$ cat config.mk
export PLATFORM = asap7
export DESIGN_NAME = rd53_mon_scan_ctrl_flat
export DESIGN_NICKNAME = d
export VERILOG_FILES = /design/src/rtl/rd53_mon_scan_ctrl_if.sv /design/src/rtl/rd53_mon_scan_ctrl.sv /design/src/flat_wrapper.sv
export SDC_FILE = /design/constraint.sdc
export NUM_CORES = 2
export LEC_CHECK = 0
export ABC_AREA = 1
export BUFFER_PORTS_ARGS = -buffer_cell BUFx2_ASAP7_75t_R
export CELL_PAD_IN_SITES_DETAIL_PLACEMENT = 1
export CELL_PAD_IN_SITES_GLOBAL_PLACEMENT = 1
export CORE_MARGIN = 1
export CORE_UTILIZATION = 55
export CORNER = BC
export DETAILED_ROUTE_END_ITERATION = 8
export GPL_TIMING_DRIVEN = 0
export PLACE_DENSITY_LB_ADDON = 0.3
export SLEW_MARGIN = 20
export SYNTH_ARGS = -nofsm -noshare
export SYNTH_HDL_FRONTEND = slang
export SYNTH_SLANG_ARGS = --single-unit
$ cat constraint.sdc
# times in ps, capacitances in fF
create_clock -name clk40 -period 3160 [get_ports clk40]
set_clock_uncertainty 5 [all_clocks]
set_input_delay 316 -clock clk40 [delete_from_list [all_inputs] [get_ports clk40]]
set_output_delay 316 -clock clk40 [all_outputs]
set_load 5 [all_outputs]
$ cat src/rtl/rd53_mon_scan_ctrl_if.sv
// Bus bundle between the monitoring scan sequencer and its surroundings
// (control, ADC handshake, result stream and result-bank read port).
interface rd53_mon_scan_ctrl_if #(
    parameter int unsigned N_CH     = 40,
    parameter int unsigned ADC_W    = 12,
    parameter int unsigned SETTLE_W = 8,
    parameter int unsigned CH_W     = $clog2(N_CH)
);
    logic                scan_start;
    logic                scan_stop;
    logic                scan_cont;
    logic [N_CH-1:0]     ch_mask;
    logic [SETTLE_W-1:0] settle_cyc;
    logic [N_CH-1:0]     mon_vin_sel;
    logic                adc_soc;
    logic                adc_eoc_b;
    logic [ADC_W-1:0]    adc_out;
    logic                res_valid;
    logic [CH_W-1:0]     res_ch;
    logic [ADC_W-1:0]    res_data;
    logic [CH_W-1:0]     rd_addr;
    logic [ADC_W-1:0]    rd_data;
    logic                busy;
    logic                scan_done;
    logic                timeout_err;

    modport master (
        output scan_start, scan_stop, scan_cont, ch_mask, settle_cyc,
        output adc_eoc_b, adc_out, rd_addr,
        input  mon_vin_sel, adc_soc, res_valid, res_ch, res_data,
        input  rd_data, busy, scan_done, timeout_err
    );

    modport slave (
        input  scan_start, scan_stop, scan_cont, ch_mask, settle_cyc,
        input  adc_eoc_b, adc_out, rd_addr,
        output mon_vin_sel, adc_soc, res_valid, res_ch, res_data,
        output rd_data, busy, scan_done, timeout_err
    );
endinterface

$ cat src/rtl/rd53_mon_scan_ctrl.sv
// Autonomous monitoring scan sequencer: walks a masked set of MUX channels,
// settles, averages 2**AVG_LOG2 ADC conversions per channel and stores/streams results.
module rd53_mon_scan_ctrl #(
    parameter int unsigned N_CH     = 40,
    parameter int unsigned ADC_W    = 12,
    parameter int unsigned AVG_LOG2 = 2,
    parameter int unsigned SETTLE_W = 8,
    parameter int unsigned TO_CYC   = 255,
    parameter int unsigned CH_W     = $clog2(N_CH)
) (
    input logic                 clk40,
    input logic                 rst,
    rd53_mon_scan_ctrl_if.slave bus
);
    localparam int unsigned IDX_W = $clog2(N_CH + 1);
    localparam int unsigned ACC_W = ADC_W + AVG_LOG2;
    localparam int unsigned SMP_W = AVG_LOG2 + 1;
    localparam int unsigned N_AVG = 1 << AVG_LOG2;
    localparam int unsigned TO_W  = $clog2(TO_CYC + 1);

    localparam logic [2:0] S_IDLE   = 3'd0;
    localparam logic [2:0] S_SEEK   = 3'd1;
    localparam logic [2:0] S_SETTLE = 3'd2;
    localparam logic [2:0] S_SOC    = 3'd3;
    localparam logic [2:0] S_WAIT   = 3'd4;
    localparam logic [2:0] S_STORE  = 3'd5;

    logic [2:0]          state, state_d;
    logic [N_CH-1:0]     mask_q, mask_d;
    logic [IDX_W-1:0]    idx, idx_d;
    logic [CH_W-1:0]     cur_ch, ch_d;
    logic [SETTLE_W-1:0] settle_cnt, settle_d;
    logic [TO_W-1:0]     to_cnt, to_d;
    logic [SMP_W-1:0]    smp_cnt, smp_d;
    logic [ACC_W-1:0]    acc, acc_d;
    logic                to_flag, to_flag_d;
    logic                eoc_b_q;

    logic [N_CH-1:0]     sel_q, sel_d;
    logic                soc_q, soc_d;
    logic                valid_q, valid_d;
    logic [CH_W-1:0]     res_ch_q, res_ch_d;
    logic [ADC_W-1:0]    res_data_q, res_data_d;
    logic                busy_q;
    logic                done_q, done_d;
    logic                terr_q, terr_d;

    logic [ADC_W-1:0]    bank [N_CH];

    logic [N_CH-1:0]     cand_c;
    logic                found_c;
    logic [CH_W-1:0]     found_ch_c;
    logic                eoc_fall_c;
    logic [ADC_W-1:0]    result_c;
    logic                wr_en_c;

    // Lowest enabled channel at or above the current index
    always_comb begin
        cand_c     = mask_q & ~((N_CH'(1) << idx) - N_CH'(1));
        found_c    = 1'b0;
        found_ch_c = '0;
        for (int i = 0; i < int'(N_CH); i++) begin
            if (cand_c[i] && !found_c) begin
                found_c    = 1'b1;
                found_ch_c = CH_W'(i);
            end
        end
    end

    // Only a fresh high-to-low transition counts; a lingering low level does not
    assign eoc_fall_c = !bus.adc_eoc_b && eoc_b_q;
    assign result_c   = to_flag ? '1 : ADC_W'(acc >> AVG_LOG2);

    always_comb begin
        state_d    = state;
        mask_d     = mask_q;
        idx_d      = idx;
        ch_d       = cur_ch;
        settle_d   = settle_cnt;
        to_d       = to_cnt;
        smp_d      = smp_cnt;
        acc_d      = acc;
        to_flag_d  = to_flag;
        sel_d      = sel_q;
        soc_d      = 1'b0;
        valid_d    = 1'b0;
        res_ch_d   = res_ch_q;
        res_data_d = res_data_q;
        done_d     = 1'b0;
        terr_d     = 1'b0;
        wr_en_c    = 1'b0;

        case (state)
            S_IDLE: begin
                if (bus.scan_start && !bus.scan_stop) begin
                    state_d = S_SEEK;
                    mask_d  = bus.ch_mask;
                    idx_d   = '0;
                end
            end
            S_SEEK: begin
                if (found_c) begin
                    ch_d     = found_ch_c;
                    sel_d    = N_CH'(1) << found_ch_c;
                    settle_d = '0;
                    state_d  = S_SETTLE;
                end else begin
                    done_d = 1'b1;
                    if (bus.scan_cont) begin
                        mask_d = bus.ch_mask;
                        idx_d  = '0;
                    end else begin
                        state_d = S_IDLE;
                        sel_d   = '0;
                    end
                end
            end
            S_SETTLE: begin
                if ((SETTLE_W+1)'(settle_cnt) + (SETTLE_W+1)'(1) >= (SETTLE_W+1)'(bus.settle_cyc)) begin
                    state_d = S_SOC;
                    soc_d   = 1'b1;
                end else begin
                    settle_d = settle_cnt + SETTLE_W'(1);
                end
            end
            S_SOC: begin
                to_d    = '0;
                state_d = S_WAIT;
            end
            S_WAIT: begin
                if (eoc_fall_c) begin
                    acc_d = acc + ACC_W'(bus.adc_out);
                    if (smp_cnt == SMP_W'(N_AVG - 1)) begin
                        state_d = S_STORE;
                    end else begin
                        smp_d   = smp_cnt + SMP_W'(1);
                        state_d = S_SOC;
                        soc_d   = 1'b1;
                    end
                end else if (to_cnt == TO_W'(TO_CYC - 1)) begin
                    terr_d    = 1'b1;
                    to_flag_d = 1'b1;
                    state_d   = S_STORE;
                end else begin
                    to_d = to_cnt + TO_W'(1);
                end
            end
            S_STORE: begin
                wr_en_c    = 1'b1;
                valid_d    = 1'b1;
                res_ch_d   = cur_ch;
                res_data_d = result_c;
                acc_d      = '0;
                smp_d      = '0;
                to_flag_d  = 1'b0;
                idx_d      = IDX_W'(cur_ch) + IDX_W'(1);
                state_d    = S_SEEK;
            end
            default: state_d = S_IDLE;
        endcase

        // Abort wins over everything, including a same-cycle bank write
        if (bus.scan_stop && state != S_IDLE) begin
            state_d    = S_IDLE;
            sel_d      = '0;
            soc_d      = 1'b0;
            valid_d    = 1'b0;
            done_d     = 1'b0;
            terr_d     = 1'b0;
            wr_en_c    = 1'b0;
            acc_d      = '0;
            smp_d      = '0;
            to_flag_d  = 1'b0;
            res_ch_d   = res_ch_q;
            res_data_d = res_data_q;
        end
    end

    always_ff @(posedge clk40 or posedge rst) begin
        if (rst) begin
            state      <= S_IDLE;
            mask_q     <= '0;
            idx        <= '0;
            cur_ch     <= '0;
            settle_cnt <= '0;
            to_cnt     <= '0;
            smp_cnt    <= '0;
            acc        <= '0;
            to_flag    <= 1'b0;
            eoc_b_q    <= 1'b0;
            sel_q      <= '0;
            soc_q      <= 1'b0;
            valid_q    <= 1'b0;
            res_ch_q   <= '0;
            res_data_q <= '0;
            busy_q     <= 1'b0;
            done_q     <= 1'b0;
            terr_q     <= 1'b0;
            for (int i = 0; i < int'(N_CH); i++) bank[i] <= '0;
        end else begin
            state      <= state_d;
            mask_q     <= mask_d;
            idx        <= idx_d;
            cur_ch     <= ch_d;
            settle_cnt <= settle_d;
            to_cnt     <= to_d;
            smp_cnt    <= smp_d;
            acc        <= acc_d;
            to_flag    <= to_flag_d;
            eoc_b_q    <= bus.adc_eoc_b;
            sel_q      <= sel_d;
            soc_q      <= soc_d;
            valid_q    <= valid_d;
            res_ch_q   <= res_ch_d;
            res_data_q <= res_data_d;
            busy_q     <= (state_d != S_IDLE);
            done_q     <= done_d;
            terr_q     <= terr_d;
            if (wr_en_c) bank[cur_ch] <= result_c;
        end
    end

    always_comb begin
        if ({1'b0, bus.rd_addr} < (CH_W+1)'(N_CH)) bus.rd_data = bank[bus.rd_addr];
        else                                       bus.rd_data = '0;
    end

    assign bus.mon_vin_sel = sel_q;
    assign bus.adc_soc     = soc_q;
    assign bus.res_valid   = valid_q;
    assign bus.res_ch      = res_ch_q;
    assign bus.res_data    = res_data_q;
    assign bus.busy        = busy_q;
    assign bus.scan_done   = done_q;
    assign bus.timeout_err = terr_q;
endmodule

$ cat src/flat_wrapper.sv
// flat-port wrapper written by rule: the top's interface ports become plain ports
module rd53_mon_scan_ctrl_flat 
#(
    parameter int unsigned N_CH     = 40,
    parameter int unsigned ADC_W    = 12,
    parameter int unsigned AVG_LOG2 = 2,
    parameter int unsigned SETTLE_W = 8,
    parameter int unsigned TO_CYC   = 255,
    parameter int unsigned CH_W     = $clog2(N_CH)
)
  (clk40, rst, bus_scan_start, bus_scan_stop, bus_scan_cont, bus_ch_mask, bus_settle_cyc, bus_adc_eoc_b, bus_adc_out, bus_rd_addr, bus_mon_vin_sel, bus_adc_soc, bus_res_valid, bus_res_ch, bus_res_data, bus_rd_data, bus_busy, bus_scan_done, bus_timeout_err);
  rd53_mon_scan_ctrl_if #(.N_CH(N_CH), .ADC_W(ADC_W), .SETTLE_W(SETTLE_W), .CH_W(CH_W)) bus_i ();
  input logic clk40;
  input logic rst;
  input wire logic [$bits(bus_i.scan_start)-1:0] bus_scan_start;
  input wire logic [$bits(bus_i.scan_stop)-1:0] bus_scan_stop;
  input wire logic [$bits(bus_i.scan_cont)-1:0] bus_scan_cont;
  input wire logic [$bits(bus_i.ch_mask)-1:0] bus_ch_mask;
  input wire logic [$bits(bus_i.settle_cyc)-1:0] bus_settle_cyc;
  input wire logic [$bits(bus_i.adc_eoc_b)-1:0] bus_adc_eoc_b;
  input wire logic [$bits(bus_i.adc_out)-1:0] bus_adc_out;
  input wire logic [$bits(bus_i.rd_addr)-1:0] bus_rd_addr;
  output wire logic [$bits(bus_i.mon_vin_sel)-1:0] bus_mon_vin_sel;
  output wire logic [$bits(bus_i.adc_soc)-1:0] bus_adc_soc;
  output wire logic [$bits(bus_i.res_valid)-1:0] bus_res_valid;
  output wire logic [$bits(bus_i.res_ch)-1:0] bus_res_ch;
  output wire logic [$bits(bus_i.res_data)-1:0] bus_res_data;
  output wire logic [$bits(bus_i.rd_data)-1:0] bus_rd_data;
  output wire logic [$bits(bus_i.busy)-1:0] bus_busy;
  output wire logic [$bits(bus_i.scan_done)-1:0] bus_scan_done;
  output wire logic [$bits(bus_i.timeout_err)-1:0] bus_timeout_err;
  assign bus_i.scan_start = bus_scan_start;
  assign bus_i.scan_stop = bus_scan_stop;
  assign bus_i.scan_cont = bus_scan_cont;
  assign bus_i.ch_mask = bus_ch_mask;
  assign bus_i.settle_cyc = bus_settle_cyc;
  assign bus_i.adc_eoc_b = bus_adc_eoc_b;
  assign bus_i.adc_out = bus_adc_out;
  assign bus_i.rd_addr = bus_rd_addr;
  assign bus_mon_vin_sel = bus_i.mon_vin_sel;
  assign bus_adc_soc = bus_i.adc_soc;
  assign bus_res_valid = bus_i.res_valid;
  assign bus_res_ch = bus_i.res_ch;
  assign bus_res_data = bus_i.res_data;
  assign bus_rd_data = bus_i.rd_data;
  assign bus_busy = bus_i.busy;
  assign bus_scan_done = bus_i.scan_done;
  assign bus_timeout_err = bus_i.timeout_err;
  rd53_mon_scan_ctrl #(.N_CH(N_CH), .ADC_W(ADC_W), .AVG_LOG2(AVG_LOG2), .SETTLE_W(SETTLE_W), .TO_CYC(TO_CYC), .CH_W(CH_W)) u_core (.clk40(clk40), .rst(rst), .bus(bus_i));
endmodule
$ cat asap7_excerpts/config.mk
# From asap7/config.mk (excerpt)
# A value set with ?= is a default, which the design's own settings replace.
export DONT_USE_CELLS          = *x1p*_ASAP7* *xp*_ASAP7*
export DONT_USE_CELLS          += SDF* ICG*
export PLACE_DENSITY ?= 0.60
export MIN_ROUTING_LAYER       ?= M2
export MIN_CLK_ROUTING_LAYER   ?= M4
export MAX_ROUTING_LAYER       ?= M7
$ cat asap7_excerpts/tech.lef
# From asap7/lef/asap7_tech_1x_201209.lef (excerpt)
LAYER M2
  TYPE ROUTING ;
  DIRECTION HORIZONTAL ;
  WIDTH 0.018 ;
  PITCH 0.045 0.036 ;
END M2
LAYER M3
  TYPE ROUTING ;
  DIRECTION VERTICAL ;
  PITCH 0.036 ;
  WIDTH 0.018 ;
END M3
LAYER M4
  TYPE ROUTING ;
  DIRECTION HORIZONTAL ;
  PITCH 0.048 ;
  WIDTH 0.024 ;
END M4
LAYER M5
  TYPE ROUTING ;
  DIRECTION VERTICAL ;
  PITCH 0.048 ;
  WIDTH 0.024 ;
END M5
LAYER M6
  TYPE ROUTING ;
  DIRECTION HORIZONTAL ;
  PITCH 0.064 ;
  WIDTH 0.032 ;
END M6
LAYER M7
  TYPE ROUTING ;
  DIRECTION VERTICAL ;
  PITCH 0.064 ;
  WIDTH 0.032 ;
  TYPE ROUTING ;
  DIRECTION VERTICAL ;
END M7
# From asap7/lef/asap7sc7p5t_28_R_1x_220121a.lef (excerpt)
SITE asap7sc7p5t
  CLASS CORE ;
  SIZE 0.054 BY 0.270 ;
END asap7sc7p5t
$ cat asap7_excerpts/setRC.tcl
# From asap7/setRC.tcl (excerpt)
# Resistance in kohm and capacitance in fF, per um of wire. Final timing uses extracted values instead.
set_layer_rc -layer M2 -resistance 4.62311E-02 -capacitance 1.84542E-01
set_layer_rc -layer M3 -resistance 3.63251E-02 -capacitance 1.53955E-01
set_layer_rc -layer M4 -resistance 2.03083E-02 -capacitance 1.89434E-01
set_layer_rc -layer M5 -resistance 1.93005E-02 -capacitance 1.71593E-01
set_layer_rc -layer M6 -resistance 1.18619E-02 -capacitance 1.76146E-01
set_layer_rc -layer M7 -resistance 1.25311E-02 -capacitance 1.47030E-01
set_wire_rc -signal -resistance 3.23151E-02 -capacitance 1.73323E-01
set_wire_rc -clock -resistance 5.13971E-02 -capacitance 1.44549E-01
$ cat asap7_excerpts/cells.lib
/* Parts of the Liberty data used for synthesis and timing (excerpt, values as in the source). It
   holds, for a selection of cell families, the type with the most instances after synthesis. Some
   cells of the worst setup path after layout are included. Some of that path's arcs have their
   delay table, with only the index points near the path's slews and loads. Of an arc's conditions,
   only those that set its delay on the path are kept. All files have the units and conditions of
   the first. Everything else is left out. */
/* asap7/lib/NLDM/asap7sc7p5t_AO_RVT_FF_nldm_211120.lib.gz */
library (asap7sc7p5t_AO_RVT_FF_nldm_211120) {
  delay_model : table_lookup;
  capacitive_load_unit (1,ff);
  leakage_power_unit : "1pW";
  time_unit : "1ps";
  voltage_unit : "1V";
  nom_temperature : 0;
  nom_voltage : 0.77;
  operating_conditions (PVT_0P77V_0C) {
    process : 1;
    temperature : 0;
    voltage : 0.77;
  }
  lu_table_template (delay_template_7x7_x1) {
    variable_1 : input_net_transition;
    variable_2 : total_output_net_capacitance;
  }
  cell (AO21x1_ASAP7_75t_R) {
    area : 0.08748;
    leakage_power () {
      value : 82.0151;
    }
    pin (Y) {
      direction : output;
      function : "(A1 * A2) + (B)";
    }
    pin (A1) {
      direction : input;
      capacitance : 0.620008;
    }
    pin (A2) {
      direction : input;
      capacitance : 0.634173;
    }
    pin (B) {
      direction : input;
      capacitance : 0.634463;
    }
  }
  cell (AO221x1_ASAP7_75t_R) {
    area : 0.1458;
    pin (Y) {
      direction : output;
      function : "(A1 * A2) + (B1 * B2) + (C)";
      timing () {
        related_pin : "A1";
        timing_sense : positive_unate;
        timing_type : combinational;
        when : "(A2 * B1 * !B2 * !C)";
        cell_fall (delay_template_7x7_x1) {
          index_1 ("10, 20, 40");
          index_2 ("1.44, 2.88");
          values ( \
            "23.9677, 28.2232", \
            "25.6388, 29.881", \
            "28.3311, 32.6689" \
          );
        }
      }
    }
    pin (A1) {
      direction : input;
      capacitance : 0.524398;
    }
    pin (A2) {
      direction : input;
      capacitance : 0.490212;
    }
    pin (B1) {
      direction : input;
      capacitance : 0.570435;
    }
    pin (B2) {
      direction : input;
      capacitance : 0.537586;
    }
    pin (C) {
      direction : input;
      capacitance : 0.534412;
    }
  }
  cell (AO32x1_ASAP7_75t_R) {
    area : 0.11664;
    pin (Y) {
      direction : output;
      function : "(A1 * A2 * A3) + (B1 * B2)";
      timing () {
        related_pin : "B1";
        timing_sense : positive_unate;
        timing_type : combinational;
        when : "(A1 * A2 * !A3 * B2)";
        cell_fall (delay_template_7x7_x1) {
          index_1 ("10, 20, 40");
          index_2 ("1.44, 2.88");
          values ( \
            "24.1981, 28.2935", \
            "27.2882, 31.3918", \
            "32.9445, 36.994" \
          );
        }
      }
    }
    pin (A1) {
      direction : input;
      capacitance : 0.555933;
    }
    pin (A2) {
      direction : input;
      capacitance : 0.469737;
    }
    pin (A3) {
      direction : input;
      capacitance : 0.517448;
    }
    pin (B1) {
      direction : input;
      capacitance : 0.485909;
    }
    pin (B2) {
      direction : input;
      capacitance : 0.443089;
    }
  }
}
/* asap7/lib/NLDM/asap7sc7p5t_INVBUF_RVT_FF_nldm_220122.lib.gz */
library (asap7sc7p5t_INVBUF_RVT_FF_nldm_211120) {
  lu_table_template (delay_template_7x7_x1) {
    variable_1 : input_net_transition;
    variable_2 : total_output_net_capacitance;
  }
  cell (BUFx2_ASAP7_75t_R) {
    area : 0.0729;
    leakage_power () {
      value : 86.9786;
    }
    pin (Y) {
      direction : output;
      function : "A";
      timing () {
        related_pin : "A";
        timing_sense : positive_unate;
        timing_type : combinational;
        cell_rise (delay_template_7x7_x1) {
          index_1 ("40, 80, 160");
          index_2 ("5.76, 11.52, 23.04");
          values ( \
            "27.2907, 35.1222, 50.3904", \
            "32.3042, 40.0777, 55.4388", \
            "38.8072, 46.5747, 61.8341" \
          );
        }
        cell_fall (delay_template_7x7_x1) {
          index_1 ("5, 10, 20");
          index_2 ("1.44, 2.88, 5.76");
          values ( \
            "13.3951, 15.6055, 19.421", \
            "15.033, 17.2451, 21.0313", \
            "18.1586, 20.3794, 24.1683" \
          );
        }
      }
    }
    pin (A) {
      direction : input;
      capacitance : 0.577042;
    }
  }
  cell (INVx1_ASAP7_75t_R) {
    area : 0.04374;
    leakage_power () {
      value : 32.6162;
    }
    pin (Y) {
      direction : output;
      function : "!A";
      timing () {
        related_pin : "A";
        timing_sense : negative_unate;
        timing_type : combinational;
        cell_rise (delay_template_7x7_x1) {
          index_1 ("5, 10, 20");
          index_2 ("2.88, 5.76, 11.52");
          values ( \
            "10.9386, 18.4988, 33.611", \
            "12.5882, 20.1878, 35.2695", \
            "16.0743, 23.6779, 38.7117" \
          );
        }
      }
    }
    pin (A) {
      direction : input;
      capacitance : 0.683716;
    }
  }
}
/* asap7/lib/NLDM/asap7sc7p5t_SIMPLE_RVT_FF_nldm_211120.lib.gz */
library (asap7sc7p5t_SIMPLE_RVT_FF_nldm_250407) {
  lu_table_template (delay_template_7x7) {
    variable_1 : input_net_transition;
    variable_2 : total_output_net_capacitance;
  }
  cell (NAND2x1_ASAP7_75t_R) {
    area : 0.08748;
    pin (Y) {
      direction : output;
      function : "(!A) + (!B)";
      timing () {
        related_pin : "B";
        timing_sense : negative_unate;
        timing_type : combinational;
        cell_fall (delay_template_7x7) {
          index_1 ("20, 40");
          index_2 ("0.72, 1.44, 2.88");
          values ( \
            "7.52647, 9.95867, 13.8238", \
            "9.01385, 12.2779, 17.3905" \
          );
        }
      }
    }
    pin (A) {
      direction : input;
      capacitance : 1.07898;
    }
    pin (B) {
      direction : input;
      capacitance : 1.08055;
    }
  }
  cell (NOR2x1_ASAP7_75t_R) {
    area : 0.08748;
    cell_leakage_power : 45.8729;
    leakage_power () {
      value : 45.8729;
    }
    pin (Y) {
      direction : output;
      function : "(!A * !B)";
    }
    pin (A) {
      direction : input;
      capacitance : 1.08944;
    }
    pin (B) {
      direction : input;
      capacitance : 1.10419;
    }
  }
}
/* asap7/lib/NLDM/asap7sc7p5t_SEQ_RVT_FF_nldm_220123.lib */
library (asap7sc7p5t_SEQ_RVT_FF_nldm_220123) {
  cell (DFFASRHQNx1_ASAP7_75t_R) {
    area : 0.37908;
    leakage_power () {
      value : 190.671;
    }
    pin (QN) {
      direction : output;
      function : "IQN";
    }
    pin (CLK) {
      direction : input;
      capacitance : 0.503152;
    }
    pin (D) {
      direction : input;
      capacitance : 0.623429;
    }
    pin (RESETN) {
      direction : input;
      capacitance : 0.802909;
    }
    pin (SETN) {
      direction : input;
      capacitance : 1.16446;
    }
    ff (IQN,IQNN) {
      clear : "!SETN";
      clocked_on : "CLK";
      next_state : "!D";
      preset : "!RESETN";
    }
  }
}
### The excerpt's cells in the synthesized netlist

Cells by type
* AO21x1: count 824, area 72.084 um^2
* DFFASRHQNx1: count 633, area 239.958 um^2
* NOR2x1: count 490, area 42.865 um^2
* INVx1: count 385, area 16.840 um^2
* BUFx2: count 263, area 19.173 um^2
* NAND2x1: count 136, area 11.897 um^2
* AO221x1: count 14, area 2.041 um^2
* AO32x1: count 13, area 1.516 um^2
* other types (40): count 971, area 113.739 um^2
* all cells: count 3729, area 520.112 um^2

### Cell delays on the worst setup path of the routed design

Loads are pin plus wire capacitance. Wire resistance can move a delay away from a plain table lookup.

* path type: input to output
* input arrival: 316.0 ps

Arc by arc
* BUFx2: arc A->Y, transitions fall->fall, wire delay to the input 0.0 ps, input transition 0.1 ps, fanout 3, output load 2.69 fF, arc delay 13.5 ps, output arrival 329.6 ps
* INVx1: arc A->Y, transitions fall->rise, wire delay to the input 0.5 ps, input transition 10.4 ps, fanout 10, output load 8.00 fF, arc delay 25.2 ps, output arrival 355.3 ps
* BUFx2: arc A->Y, transitions rise->rise, wire delay to the input 0.6 ps, input transition 52.2 ps, fanout 10, output load 11.99 fF, arc delay 36.1 ps, output arrival 392.0 ps
* BUFx2: arc A->Y, transitions rise->rise, wire delay to the input 1.6 ps, input transition 41.7 ps, fanout 10, output load 13.84 fF, arc delay 36.4 ps, output arrival 430.0 ps
* BUFx2: arc A->Y, transitions rise->rise, wire delay to the input 5.0 ps, input transition 49.8 ps, fanout 10, output load 14.68 fF, arc delay 36.9 ps, output arrival 471.9 ps
* BUFx2: arc A->Y, transitions rise->rise, wire delay to the input 6.4 ps, input transition 54.8 ps, fanout 10, output load 11.34 fF, arc delay 35.9 ps, output arrival 514.1 ps
* NAND2x1: arc B->Y, transitions rise->fall, wire delay to the input 2.1 ps, input transition 39.6 ps, fanout 1, output load 1.77 fF, arc delay 13.3 ps, output arrival 529.5 ps
* AO221x1: arc A1->Y, transitions fall->fall, wire delay to the input 0.4 ps, input transition 18.1 ps, fanout 1, output load 1.60 fF, arc delay 25.7 ps, output arrival 555.6 ps
* AO32x1: arc B1->Y, transitions fall->fall, wire delay to the input 0.3 ps, input transition 13.6 ps, fanout 1, output load 2.18 fF, arc delay 27.3 ps, output arrival 583.2 ps
* BUFx2: arc A->Y, transitions fall->fall, wire delay to the input 0.4 ps, input transition 16.1 ps, fanout 1, output load 5.19 fF, arc delay 21.8 ps, output arrival 605.3 ps

* data arrival time: 606.1 ps
* required time: 2839.0 ps
* setup slack: 2232.9 ps

==> flow_metrics.py <==
metrics = {
    "outcome": {
        "status": "complete, no violations",
    },
    "clock_tree": {
        "cts_tree": "done",
        "clockRootBuffer": "BUFx8",
        "htreeDepth": 2,
        "cts_buffers": 35,
        "clk_latency_ps": 76,
        "clockBufferDepth": 3,
        "clk_pin_slew_worst_paths_ps": 14,
        "cts_hold_repair.buffers": 0,
        "cts_setup_buffers": 0,
        "numClockSinks": 633,
        "post_cts_resized": 0,
    },
    "timing": {
        "hold_viol": 0,
        "slew_headroom_pct": 63.53,
        "setup-violations-final": 0,
        "slew_violations": 0,
        "worstMarginPinSlew_ps": 116.7,
        "fin_crit_ps": 927.1,
        "finalSetupTns_ps": 0,
        "timing.fmax_ghz": 1.079,
        "rsz0062_at_grt": "false",
        "post-route-period-util_pct": 29.34,
    },
    "route": {
        "m2Wirelength_um": 4625,
        "routedWlPerCell_um": 3.293,
        "wl_m4_um": 2537,
        "vias_per_cell": 8.168,
        "drt_iter0_drc": 944,
        "drtPass1Iterations": 7,
        "wl_um": 16020,
        "wl_m3_um": 8246,
        "antenna_left": 0,
        "drc": 0,
        "vias": 39730,
    },
    "critical_path": {
        "cp_cell_sequence": "BUFx2 > INVx1 > BUFx2 > BUFx2 > BUFx2 > BUFx2 > NAND2x1 > AO221x1 > AO32x1 > BUFx2",
        "critPathRequiredTime_ps": 2839,
        "critical_path.endpoint_type": "output pin",
        "crit_type": "input port to output pin",
        "crit_slowest_cell": "BUFx2",
        "timing.critical_path.from": "bus_rd_addr[0]",
        "crit_fanout": 10,
        "crit_arrival_ps": 606,
        "slowest_delay_ps": 37,
        "cp_common_cell": "BUFx2",
        "worstSetupStartpointType": "input port",
        "reg2reg_from": "u_core.idx[2]",
    },
    "floorplan": {
        "die_w_um": 32.75,
        "die_h_um": 32.75,
        "ios": 147,
        "fp-row-count": 113,
        "die-area_um2": 1073,
        "fp.coreArea_um2": 935.8,
        "start_util_pct": 55.58,
    },
    "yosys": {
        "synth-main-ff-cell": "DFFASRHQNx1",
        "synthCells": 3729,
        "ys_seq_elements": 633,
        "netlist_area_um2": 520.1,
        "ys_seq_area_share_pct": 46.14,
        "avgSynthCellArea_um2": 0.1395,
        "ys_warn_count": 1,
        "synth.distinct_cells": 48,
        "async_reset_ff_share_pct": 100.0,
    },
    "hold_path": {
        "hp-class": "register to register",
        "hold_start": "u_core.mask_q[21]",
    },
    "power": {
        "cellPowerDensity_nw_per_um2": 1551,
        "p_leak_nw": 317.0,
        "vdd_drop_max_uv": 705.6,
        "finalPower_mw": 0.9082,
    },
    "finish": {
        "final_util_pct": 62.58,
        "num-fill-cells": 7017,
        "syn_to_final_growth_pct": 12.59,
        "drive_gt1_share_pct": 20.63,
        "multi_input_area_um2": 237.9,
        "n_antenna_cell": 0,
        "finalNetCount": 4634,
        "regArea_um2": 240.0,
        "finalNonFillerCells": 4864,
    },
    "run": {
        "drv_cap": 0,
    },
    "global_route": {
        "grt_pass1_wl_um": 22910,
        "grt_start_max_net_pins": 50,
        "grt-ovfl-total": 0,
        "track_usage_pct": 17.63,
        "grt_pass1_vias": 35700,
    },
    "place": {
        "io_buffer_count": 144,
        "dpl.cell_count": 4802,
        "place_congestion": 0.7257,
        "hpwl_um": 11900,
    },
}
==> cell type report <==
type / instances / share of cell area, %
Inverter: 393 / 2.983
Tie cell: 633 / 4.728
Tap cell: 283 / 1.409
Clock buffer: 54 / 2.363
Buffer: 291 / 4.235
Timing Repair Buffer: 158 / 2.559
Sequential cell: 633 / 40.98
Clock inverter: 8 / 0.1270
Multi-Input combinational cell: 2411 / 40.62
==> where the power goes <==
part	switching (mW)	internal [mW]	leakage, nW
registers	0.0245	0.275	75.7
clock network	0.110	0.124	14.2
logic	0.257	0.117	227
==> synthesized netlist by cell type, drive strengths merged, types with 14 or more instances <==
cell	number	area share [%]
NAND2	181	3.5
AO221	14	0.39
AND3	207	3.5
AO21	825	14
OA211	31	0.70
NOR3	30	1.2
OA21	210	4.1
OAI21	142	3.2
NOR2	496	8.4
AND2	81	1.4
NAND3	71	2.5
AOI21	24	0.54
DFFASRHQN	633	46
INV	393	3.4
BUF	291	4.8
==> sequential cells by signal (all words and copies together) (netlist names) <==
signal and flops:
u_core.bus.mon_vin_sel 40, u_core.to_flag 1, u_core.bus.scan_done 1, u_core.bus.timeout_err 1, u_core.to_cnt 8, u_core.acc 14, u_core.bus.res_valid 1, u_core.bus.busy 1
u_core.settle_cnt 8, u_core.bus.adc_soc 1, u_core.eoc_b_q 1, u_core.mask_q 40, u_core.smp_cnt 3, u_core.state 3, u_core.bus.res_data 12, u_core.cur_ch 6
u_core.bank 480, u_core.bus.res_ch 6, u_core.idx 6
==> worst paths after layout <==
| path | end | slack, ps | depth (start not counted) |
|---|---|---|---|
| min | u_core.mask_q[21] | 34 | 1 |
| min in group asynchronous | u_core.settle_cnt[5] | 249 | 2 |
| min reg2reg | u_core.mask_q[21] | 34 | 1 |
| max reg2reg | u_core.bus.mon_vin_sel[19] | 2603 | 24 |
| max in group asynchronous | u_core.bank[455] | 2674 | 6 |
| max | bus_rd_data[2] | 2233 | 10 |
==> cells in the final DEF (no fill, tap or decap), types with 8 or more instances in the layout <==
| master | count |
|---|---|
| AO221x1 | 14 |
| OAI21x1 | 142 |
| AO32x1 | 13 |
| XOR2x2 | 8 |
| NAND2x2 | 45 |
| OR3x1 | 13 |
| BUFx2 | 412 |
| BUFx12f | 15 |
| BUFx8 | 14 |
| AOI21x1 | 24 |
| NOR3x1 | 20 |
| AO21x1 | 824 |
| NAND2x1 | 136 |
| OA211x2 | 31 |
| NAND3x2 | 11 |
| NOR2x1 | 490 |
| AND3x1 | 207 |
| TIEHIx1 | 633 |
| AND2x2 | 80 |
| NOR3x2 | 10 |
| OA21x2 | 210 |
| OAI22x1 | 10 |
| INVx1 | 384 |
| NAND3x1 | 60 |
| BUFx12 | 9 |
| BUFx16f | 44 |
| DFFASRHQNx1 | 633 |
==> per-layer routing <==
| metal | global-route usage, % | vias to the layer above | part of all wire, % |
|---|---|---|---|
| M1 | - | 13280 | - |
| M2 | 37.63 | 22400 | 29 |
| M3 | 38.55 | 3634 | 51 |
| M4 | 5.970 | 369 | 16 |
| M5 | 3.643 | 28 | 3.4 |
| M6 | 0.05755 | 14 | 0.12 |
| M7 | 0.3364 | - | 0.28 |
==> critical path, delay by kind of cell <==
kind	cells	cell delay, ps
and+or+nand+nor	1	13
AOI/OAI and AO/OA	2	53
buffers and inverters	7	206
==> metrics by stage <==
| step | hold WS, ps | instance area, um^2 | setup slack [ps] |
|---|---|---|---|
| 3_5_place_dp | 33.31 | 571.0 | 2241 |
| 6_report | 33.53 | 585.6 | 2233 |
| 4_1_cts | 33.91 | 585.6 | 2240 |
| 3_3_place_gp | 32.95 | 566.5 | 1207 |
| 2_1_floorplan | 31.34 | 547.8 | 1618 |
| 5_1_grt | 34.92 | 585.6 | 2231 |
==> cell families after synthesis <==
group / share of synthesized area [%]
flops: 46.14
fa+ha+maj: 0.2607
simple gates: 21.31
compound gates: 23.76
xor+xnor: 0.4009
other cells: 0.008410
buf+inv: 8.121
No activity file was read; power rests on OpenSTA's default activity.
